--- src/rtl/load_store_unit.sv ---
// load_store_unit: RV32I load/store unit for the Memory stage. Takes one
// ld/st request at a time, runs a single-beat word-aligned bus transaction,
// and returns the aligned, sign- or zero-extended load data.
// Ports:
//   clk, reset            clock; asynchronous active-high reset
//   ld, st, addr, wdata,  request from the Memory stage (funct3 = size/sign)
//   funct3
//   rdata                 last successful load result (held)
//   done, err             one-cycle completion / error pulses
//   stall                 combinational pipeline freeze
//   bus_req, bus_we,      bus request channel, held stable while in REQ
//   bus_addr, bus_wdata,
//   bus_be
//   bus_rdata, bus_ack    bus response
module load_store_unit #(
  parameter int unsigned TIMEOUT = 16
) (
  input  logic        clk,
  input  logic        reset,
  input  logic        ld,
  input  logic        st,
  input  logic [31:0] addr,
  input  logic [31:0] wdata,
  input  logic [2:0]  funct3,
  output logic [31:0] rdata,
  output logic        done,
  output logic        err,
  output logic        stall,
  output logic        bus_req,
  output logic        bus_we,
  output logic [31:0] bus_addr,
  output logic [31:0] bus_wdata,
  output logic [3:0]  bus_be,
  input  logic [31:0] bus_rdata,
  input  logic        bus_ack
);

  localparam int unsigned CntW = 8;
  localparam logic [CntW-1:0] CntLast = CntW'(TIMEOUT - 1);

  typedef enum logic [1:0] {IDLE, REQ, RESP} state_t;

  state_t          state, stateNext;
  logic [CntW-1:0] reqCnt, reqCntNext;
  logic            latLoad, latLoadNext;
  logic [2:0]      latFunct3, latFunct3Next;
  logic [1:0]      latOffset, latOffsetNext;
  logic [31:0]     rdataNext, busAddrNext, busWdataNext;
  logic [3:0]      busBeNext;
  logic            doneNext, errNext, busReqNext, busWeNext;

  logic            accessLegal, accessAligned, reqValid;
  logic [3:0]      beCalc;
  logic [31:0]     wdataCalc;
  logic [7:0]      laneByte;
  logic [15:0]     laneHalf;
  logic [31:0]     loadData;

  // Request decode: legality, alignment, byte enables and lane-replicated data
  always_comb begin
    accessLegal = 1'b0;
    case (funct3)
      3'b000, 3'b001, 3'b010: accessLegal = 1'b1;
      3'b100, 3'b101:         accessLegal = ld;  // unsigned forms exist only for loads
      default:                accessLegal = 1'b0;
    endcase
    if (ld && st) accessLegal = 1'b0;

    accessAligned = 1'b0;
    case (funct3[1:0])
      2'b00:   accessAligned = 1'b1;
      2'b01:   accessAligned = ~addr[0];
      2'b10:   accessAligned = (addr[1:0] == 2'b00);
      default: accessAligned = 1'b0;
    endcase

    reqValid = (ld | st) & accessLegal & accessAligned;

    beCalc    = 4'b1111;
    wdataCalc = 32'h0;
    if (st) begin
      case (funct3[1:0])
        2'b00: begin
          beCalc    = 4'b0001 << addr[1:0];
          wdataCalc = {4{wdata[7:0]}};
        end
        2'b01: begin
          beCalc    = addr[1] ? 4'b1100 : 4'b0011;
          wdataCalc = {2{wdata[15:0]}};
        end
        default: begin
          beCalc    = 4'b1111;
          wdataCalc = wdata;
        end
      endcase
    end
  end

  // Load lane selection and extension from the latched offset/size
  always_comb begin
    laneByte = bus_rdata[{latOffset, 3'b000} +: 8];
    laneHalf = latOffset[1] ? bus_rdata[31:16] : bus_rdata[15:0];
    case (latFunct3)
      3'b000:  loadData = {{24{laneByte[7]}}, laneByte};
      3'b001:  loadData = {{16{laneHalf[15]}}, laneHalf};
      3'b100:  loadData = {24'h0, laneByte};
      3'b101:  loadData = {16'h0, laneHalf};
      default: loadData = bus_rdata;
    endcase
  end

  assign stall = ((state == IDLE) && reqValid) || (state == REQ);

  // Next-state and registered-output logic
  always_comb begin
    stateNext     = state;
    reqCntNext    = reqCnt;
    latLoadNext   = latLoad;
    latFunct3Next = latFunct3;
    latOffsetNext = latOffset;
    rdataNext     = rdata;
    doneNext      = 1'b0;
    errNext       = 1'b0;
    busReqNext    = bus_req;
    busWeNext     = bus_we;
    busBeNext     = bus_be;
    busAddrNext   = bus_addr;
    busWdataNext  = bus_wdata;

    case (state)
      IDLE: begin
        if (reqValid) begin
          stateNext     = REQ;
          reqCntNext    = '0;
          latLoadNext   = ld;
          latFunct3Next = funct3;
          latOffsetNext = addr[1:0];
          busReqNext    = 1'b1;
          busWeNext     = st;
          busBeNext     = beCalc;
          busAddrNext   = {addr[31:2], 2'b00};
          busWdataNext  = wdataCalc;
        end else if (ld || st) begin
          errNext = 1'b1;
        end
      end
      REQ: begin
        // An ack in the timeout cycle still completes normally
        if (bus_ack) begin
          stateNext  = RESP;
          doneNext   = 1'b1;
          busReqNext = 1'b0;
          busWeNext  = 1'b0;
          busBeNext  = 4'b0000;
          if (latLoad) rdataNext = loadData;
        end else if (reqCnt == CntLast) begin
          stateNext  = IDLE;
          errNext    = 1'b1;
          busReqNext = 1'b0;
          busWeNext  = 1'b0;
          busBeNext  = 4'b0000;
        end else begin
          reqCntNext = reqCnt + CntW'(1);
        end
      end
      RESP:    stateNext = IDLE;
      default: stateNext = IDLE;
    endcase
  end

  // State and output registers
  always_ff @(posedge clk or posedge reset) begin
    if (reset) begin
      state     <= IDLE;
      reqCnt    <= '0;
      latLoad   <= 1'b0;
      latFunct3 <= 3'b000;
      latOffset <= 2'b00;
      rdata     <= 32'h0;
      done      <= 1'b0;
      err       <= 1'b0;
      bus_req   <= 1'b0;
      bus_we    <= 1'b0;
      bus_be    <= 4'b0000;
      bus_addr  <= 32'h0;
      bus_wdata <= 32'h0;
    end else begin
      state     <= stateNext;
      reqCnt    <= reqCntNext;
      latLoad   <= latLoadNext;
      latFunct3 <= latFunct3Next;
      latOffset <= latOffsetNext;
      rdata     <= rdataNext;
      done      <= doneNext;
      err       <= errNext;
      bus_req   <= busReqNext;
      bus_we    <= busWeNext;
      bus_be    <= busBeNext;
      bus_addr  <= busAddrNext;
      bus_wdata <= busWdataNext;
    end
  end

endmodule

--- config.mk ---
export PLATFORM = ihp-sg13g2
export DESIGN_NAME = load_store_unit
export DESIGN_NICKNAME = d
export VERILOG_FILES = /design/src/rtl/load_store_unit.sv
export SDC_FILE = /design/constraint.sdc
export NUM_CORES = 1
export LEC_CHECK = 0
export ABC_AREA = 0
export BUFFER_PORTS_ARGS = -buffer_cell sg13g2_buf_2
export CAP_MARGIN = 20
export CELL_PAD_IN_SITES_DETAIL_PLACEMENT = 1
export CELL_PAD_IN_SITES_GLOBAL_PLACEMENT = 2
export CORE_MARGIN = 24
export CORE_UTILIZATION = 35
export CTS_CLUSTER_SIZE = 5
export DETAILED_ROUTE_END_ITERATION = 8
export GPL_ROUTABILITY_DRIVEN = 0
export GPL_TIMING_DRIVEN = 0
export PLACE_DENSITY_LB_ADDON = 0.1
export SLEW_MARGIN = 10
export SYNTH_ARGS = -nofsm -noshare
export SYNTH_HDL_FRONTEND = slang
export SYNTH_SLANG_ARGS = --single-unit
export TNS_END_PERCENT = 50
--- constraint.sdc ---
create_clock -name clk -period 5.08 [get_ports clk]
set_input_delay 1.27 -clock clk [delete_from_list [all_inputs] [get_ports clk]]
set_output_delay 1.27 -clock clk [all_outputs]
set_load 0.01 [all_outputs]
==> summary.txt, run 1 <==
Drt
  • Routed Antenna Nets: 0
  • Drt first pass iters: 4
  • Via count: 5243
  • Wirelength per Cell: 35.3 µm
  • Via-per-instance ratio: 5.89
  • Wire length on Metal2: 17300 µm
  • Metal3 Routed Length: 13800 µm
  • Routed wire length: 31400 µm
  • DR iter-0 viols: 259
  • Residual DRC: 0
  • Metal4 routed WL: 303 µm

Worst setup path
  • CP Max Fanout: 8
  • R2R Path End: bus_wdata[27]$_DFFE_PP0P_
  • Kind of critical path: input port to output port
  • Crit start category: input port
  • FF-to-FF setup slack: 3480 ps
  • R2R cell count: 8
  • Crit. Startpoint: funct3[1]
  • Reg-to-reg startpoint: state[1]$_DFFE_PP0P_
  • Worst Path Required: 3810 ps
  • Worst Setup End Kind: output port
  • CP Data Arrival Time: 2270 ps

Placed design
  • DP HPWL: 25600 µm
  • Setup WS pre-CTS: 1520 ps
  • Placed cells: 831
  • # port buffers: 204

Timing
  • Post-route setup slack: 1540 ps
  • Fin Hold WS: 282 ps
  • Period utilisation layout: 69.6%
  • RSZ-0062 raised after global routing: false
  • Max-fanout violation count: 1
  • Slew Viols, Final: 0
  • Slew margin rel.: 83.4%
  • Max Clock Freq: 283 MHz
  • Final Hold Fails: 0
  • Slew @ Worst Pin: 415 ps
  • Setup Viol. Count Final: 0
  • Clock Skew: 10.5 ps
  • Min Tclk post-route: 3540 ps
  • Fin Setup TNS: 0 ps

Yosys
  • Most numerous cell in the Yosys netlist: dfrbpq_1
  • Seq/Total Area, Yosys: 54.1%
  • Predominant post-synthesis flop cell: dfrbpq_1
  • Synth area leader: dfrbpq_1
  • Top cells by area, synth: dfrbpq_1, mux2_1, nand2_1
  • Synthesized instance count: 571
  • Synth cell count leaders: dfrbpq_1, nand2_1, o21ai_1, mux2_1, a21oi_1
  • Yosys top cell area share: 54.1%
  • Yosys Warn Count: 1
  • Post-synth cell types: 33
  • Synthesized area: 0.0107 mm²
  • FF+latch count, synth: 118
  • Avg Cell Area, Syn: 18.7 µm²

Global routing
  • First-pass GRT wire length: 45200 µm
  • Gr ovfl total: 0
  • Pin count of the biggest net entering global routing: 17
  • GRT Total Usage: 8.34%
  • Number of global-route vias before repair: 5848
  • Initial antenna violation count: 0

Min path
  • Worst hold path cell count: 2
  • Worst hold endpoint: bus_wdata[11]$_DFFE_PP0P_
  • Hold Startpoint: bus_wdata[11]$_DFFE_PP0P_
  • Hold WC Path Type: flip-flop to flip-flop

Clocking
  • Worst skew pair latency: 370 ps
  • Post-CTS setup buffers: 0
  • TritonCTS clock tree: built
  • Root Buffer: buf_8
  • Clk slew on worst S/H paths: 20 ps
  • Clock buffer depth: 3
  • CTS resizes: 0
  • Cts bufs inserted: 49
  • Clock Sinks: 118
  • H-tree depth: 5
  • Hold-fix buffers at CTS: 0

Finish
  • Share of cells above drive strength 1: 32.5%
  • Area grow syn2layout: 35.7%
  • Layout Cells excl Fill: 890
  • Final-stage net count: 986
  • N_diodes: 0

Floorplanning
  • Initial core utilization: 36.0%
  • Core Box Area: 0.0296 mm²
  • Height of the die: 223 µm
  • Die area: 0.0496 mm²
  • Row count: 45
  • Die X: 223 µm
  • Tap Cells: 0
  • I/O pins: 209

Power
  • Leak Pwr: 982 nW
  • Pwr Density: 274 mW/mm²
  • Max IR drop VDD: 4850 µV

Status
  • Status: finished with violations
  • Failing checks: max-fanout violations

Run
  • Max-Cap Viols: 0
-- per-layer routing --
metal / global-route usage, % / part of all wire (%) / vias up
Metal1: - / - / 2688
Metal2: 21.2 / 55 / 2508
Metal3: 13.1 / 44 / 47
Metal4: 0 / 0.97 / 0
Metal5: 0 / 0 / -
-- cell type report --
type                    instances  area (µm²)
fillers                      1974       15100
flip-flops and latches        118        5780
multi-input cells             381        3970
repair buffers                259        2250
clock buffers                  49        1500
plain buffers                  47         789
inverters                      24         131
clock inverters                10        54.4
tie cells                       2        14.5
-- registers in the layout (all words and copies together), names as in the netlist --
name	cells
bus_req	1
err	1
done	1
state	2
bus_be	4
bus_addr	30
latLoad	1
rdata	32
latFunct3	3
latOffset	2
bus_wdata	32
reqCnt	8
bus_we	1
-- through the flow --
step	power, mW	util [%]	cell area (µm²)
after floorplan	2.24	-	10700
after detailed placement	2.68	43.6	12900
after CTS	4.01	48.9	14500
after global routing	4.15	48.9	14500
final	3.97	48.9	14500
after global placement	2.64	42.3	12500
-- worst max path at each step --
| stage | end | slack [ps] | cells past startpoint |
|---|---|---|---|
| 2_1_floorplan | bus_addr[10]$_DFFE_PP0P_ | 1580 | 1 |
| 3_3_place_gp | bus_wdata[5]$_DFFE_PP0P_ | 680 | 2 |
| 3_5_place_dp | stall | 1520 | 9 |
| 4_1_cts | stall | 1510 | 9 |
| 5_1_grt | stall | 1450 | 9 |
| 6_report | stall | 1540 | 9 |
-- kinds of logic after synthesis --
kind of cell           Yosys count  share of synthesized area (%)
XOR/XNOR                         7                          0.952
AND/OR/NAND/NOR                173                           13.2
flip-flops                     118                           54.1
other                            1                         0.0680
buffers and inverters           71                           8.61
multiplexers                    52                           8.84
AO/OA/AOI/OAI                  149                           14.2
-- power breakdown --
group,switching (mW),internal [mW]
clock,0.376,0.938
combinational,0.435,0.406
sequential,0.116,1.70
total,0.926,3.05
-- worst max-delay path, cell delays in order --
cell and delay (ps):
buf_2 70, buf_8 70, buf_1 200, nor2_1 120
nor4_1 170, a21o_1 110, buf_1 120, nor2_1 50
buf_2 90
-- layout by cell type (no fill, tap or decap), drive strengths merged, types with 8 or more instances in the layout --
cell    synthesis  final
a21o           20     20
nor2b          18     18
inv            24     34
nand2         102    102
and2           12     12
dfrbpq        118    118
o21ai          63     63
a221oi          8      8
a22oi          27     27
buf            47    355
a21oi          31     31
mux2           52     52
nor2           17     17
Power figures use the tool's default switching activity.
==> run 2: changes to the inputs <==
CORE_UTILIZATION = 31   (was 35)
clock period = 3.15 ns   (was 5.08 ns; I/O delays follow)
==> summary.txt, run 2 (synthesized netlist as in run 1, its figures left out) <==
Status
  • Status: finished with violations
  • Failing checks: max-fanout violations

Timing
  • Min Tclk post-route: 2620 ps
  • Period utilisation layout: 83.1%
  • Slew margin rel.: 83.7% (+0.26 points)
  • Slew Viols, Final: 0 (unchanged)
  • Final Hold Fails: 0 (unchanged)
  • Fin Setup TNS: 0 ps (unchanged)
  • Max-fanout violation count: 1 (unchanged)
  • Max Clock Freq: 382 MHz
  • Setup Viol. Count Final: 0 (unchanged)
  • Slew @ Worst Pin: 409 ps (-6.53 ps)
  • Clock Skew: 5.56 ps (-4.94 ps)
  • RSZ-0062 raised after global routing: false

Clocking
  • Root Buffer: buf_8
  • Cts bufs inserted: 49 (unchanged)
  • Post-CTS setup buffers: 0 (unchanged)
  • CTS resizes: 0 (unchanged)
  • H-tree depth: 5 (unchanged)
  • Clock Sinks: 118 (unchanged)
  • Hold-fix buffers at CTS: 0 (unchanged)
  • Worst skew pair latency: 370 ps (about the same)
  • Clock buffer depth: 3 (unchanged)
  • TritonCTS clock tree: built
  • Clk slew on worst S/H paths: 20 ps (about the same)

Power
  • Sequential share of power: 45.7% (about the same)
  • Logic pwr share: 21.1% (about the same)
  • Pwr Density: 442 mW/mm² (+61%)
  • Total power: 6.41 mW (+61%)
  • Clock power share: 33.2% (about the same)
  • Switching Power: 1.49 mW (+61%)
  • Switching Fraction: 23.3% (about the same)
  • Max IR drop VDD: 14100 µV (+190%)
  • Power Internal: 4.91 mW (+61%)
  • Leak Pwr: 1230 nW (+25%)

Drt
  • Routed wire length: 32000 µm (+1.9%)
  • Metal4 routed WL: 404 µm (+33%)
  • DR iter-0 viols: 180 (-31%)
  • Wire length on Metal2: 17000 µm (-1.9%)
  • Routed Antenna Nets: 0 (unchanged)
  • Via-per-instance ratio: 5.91 (+0.31%)
  • Metal3 Routed Length: 14600 µm (+5.9%)
  • Wirelength per Cell: 35.9 µm (+1.9%)
  • Drt first pass iters: 4 (unchanged)
  • Residual DRC: 0 (unchanged)
  • Via count: 5259 (+0.31%)

Floorplanning
  • Tap Cells: 0 (unchanged)
  • Initial core utilization: 31.8% (-4.3 points)
  • I/O pins: 209 (unchanged)
  • Die X: 234 µm (+4.9%)
  • Die area: 0.0546 mm² (+10%)
  • Core Box Area: 0.0336 mm² (+13%)
  • Height of the die: 234 µm (+4.9%)
  • Row count: 48 (+6.7%)

Finish
  • Most common cell after layout, fill and taps aside: buf_2
  • Area grow syn2layout: 35.7% (unchanged)
  • Largest registers: bus_wdata x32, rdata x32, bus_addr x30
  • Final-stage net count: 986 (unchanged)
  • N_diodes: 0 (unchanged)
  • Most frequent cells in the layout: buf_2, dfrbpq_1, nand2_1
  • Share of cells above drive strength 1: 32.5% (unchanged)

Worst setup path
  • Crit start category: input port
  • Worst Path Required: 2360 ps (-1450 ps)
  • CP Max Fanout: 8 (unchanged)
  • CP Cell Sequence: buf_2 -> buf_8 -> buf_1 -> nor2_1 -> nor4_1 -> a21o_1 -> buf_1 -> nor2_1 -> buf_2
  • Slowest cell delay on critical path: 200 ps (about the same)
  • Worst Setup End Kind: output port
  • CP Data Arrival Time: 1830 ps (-440 ps)
  • Kind of critical path: input port to output port
  • Slowest CP cell: buf_1

Global routing
  • First-pass GRT wire length: 46500 µm (+2.8%)
  • GRT Total Usage: 7.69% (-0.65 points)
  • Pin count of the biggest net entering global routing: 17 (unchanged)
  • Initial antenna violation count: 0 (unchanged)
  • Gr ovfl total: 0 (unchanged)
  • Number of global-route vias before repair: 5909 (+1.0%)

Min path
  • Hold WC Path Type: flip-flop to flip-flop

Placed design
  • DP HPWL: 26100 µm (+2.0%)
  • # port buffers: 204 (unchanged)

Run
  • Max-Cap Viols: 0 (unchanged)
[run 2: cell counts in the layout (fill, tap and decap cells not counted)]
Identical to the previous run, type by type.
[run 2: cell type report]
type,count,area (µm²)
tie,2,14.5
clock buffer,49,1500
timing repair buffer,259,2250
multi-input combinational,381,3970
sequential,118,5780
inverter,24,131
fill,2310,19100
buffer,47,789
clock inverter,10,54.4
[run 2: routing by layer]
layer / up-vias / track usage (%) / share of wire, %
Metal2: 2524 / 18.6 / 53
Metal5: - / 0 / 0
Metal4: 0 / 0.0639 / 1.3
Metal1: 2685 / - / -
Metal3: 50 / 12.7 / 46
[run 2: power by group through the flow]
| stage | logic (mW) | clock network [mW] | registers [mW] |
|---|---|---|---|
| after CTS | 1.39 | 2.15 | 2.94 |
| after floorplan | 0.597 | 0 | 3.02 |
| after detailed placement | 1.38 | 0 | 2.95 |
| after global routing | 1.50 | 2.23 | 2.98 |
| final | 1.35 | 2.13 | 2.93 |
| after global placement | 1.33 | 0 | 2.95 |
[run 2: final timing paths]
kind / startpoint / to / slack [ps] / depth (start not counted)
setup reg to reg: latOffset[1]$_DFFE_PP0P_ / rdata[20]$_DFFE_PP0P_ / 1510 / 9
max in group asynchronous: reset / rdata[18]$_DFFE_PP0P_ / 1640 / 5
min in group asynchronous: reset / latOffset[0]$_DFFE_PP0P_ / 840 / 3
setup / recovery: funct3[1] / stall / 530 / 9
hold / removal: rdata[4]$_DFFE_PP0P_ / rdata[4]$_DFFE_PP0P_ / 280 / 2
hold reg to reg: rdata[4]$_DFFE_PP0P_ / rdata[4]$_DFFE_PP0P_ / 280 / 2
[run 2: stage by stage]
step	utilization (%)	cells	worst slack, ps	instance area [µm²]	hold slack [ps]
final	43.1	890	531	14500	278
after global routing	43.1	890	452	14500	292
after CTS	43.1	890	539	14500	282
after detailed placement	38.5	831	429	12900	276
after global placement	37.3	776	-843	12500	272
after floorplan	-	572	133	10700	271
[run 2: worst max-delay path, delay by kind of cell]
family,cells,cell delay (ps)
buf+inv,5,570
simple gates,3,370
compound gates,1,110
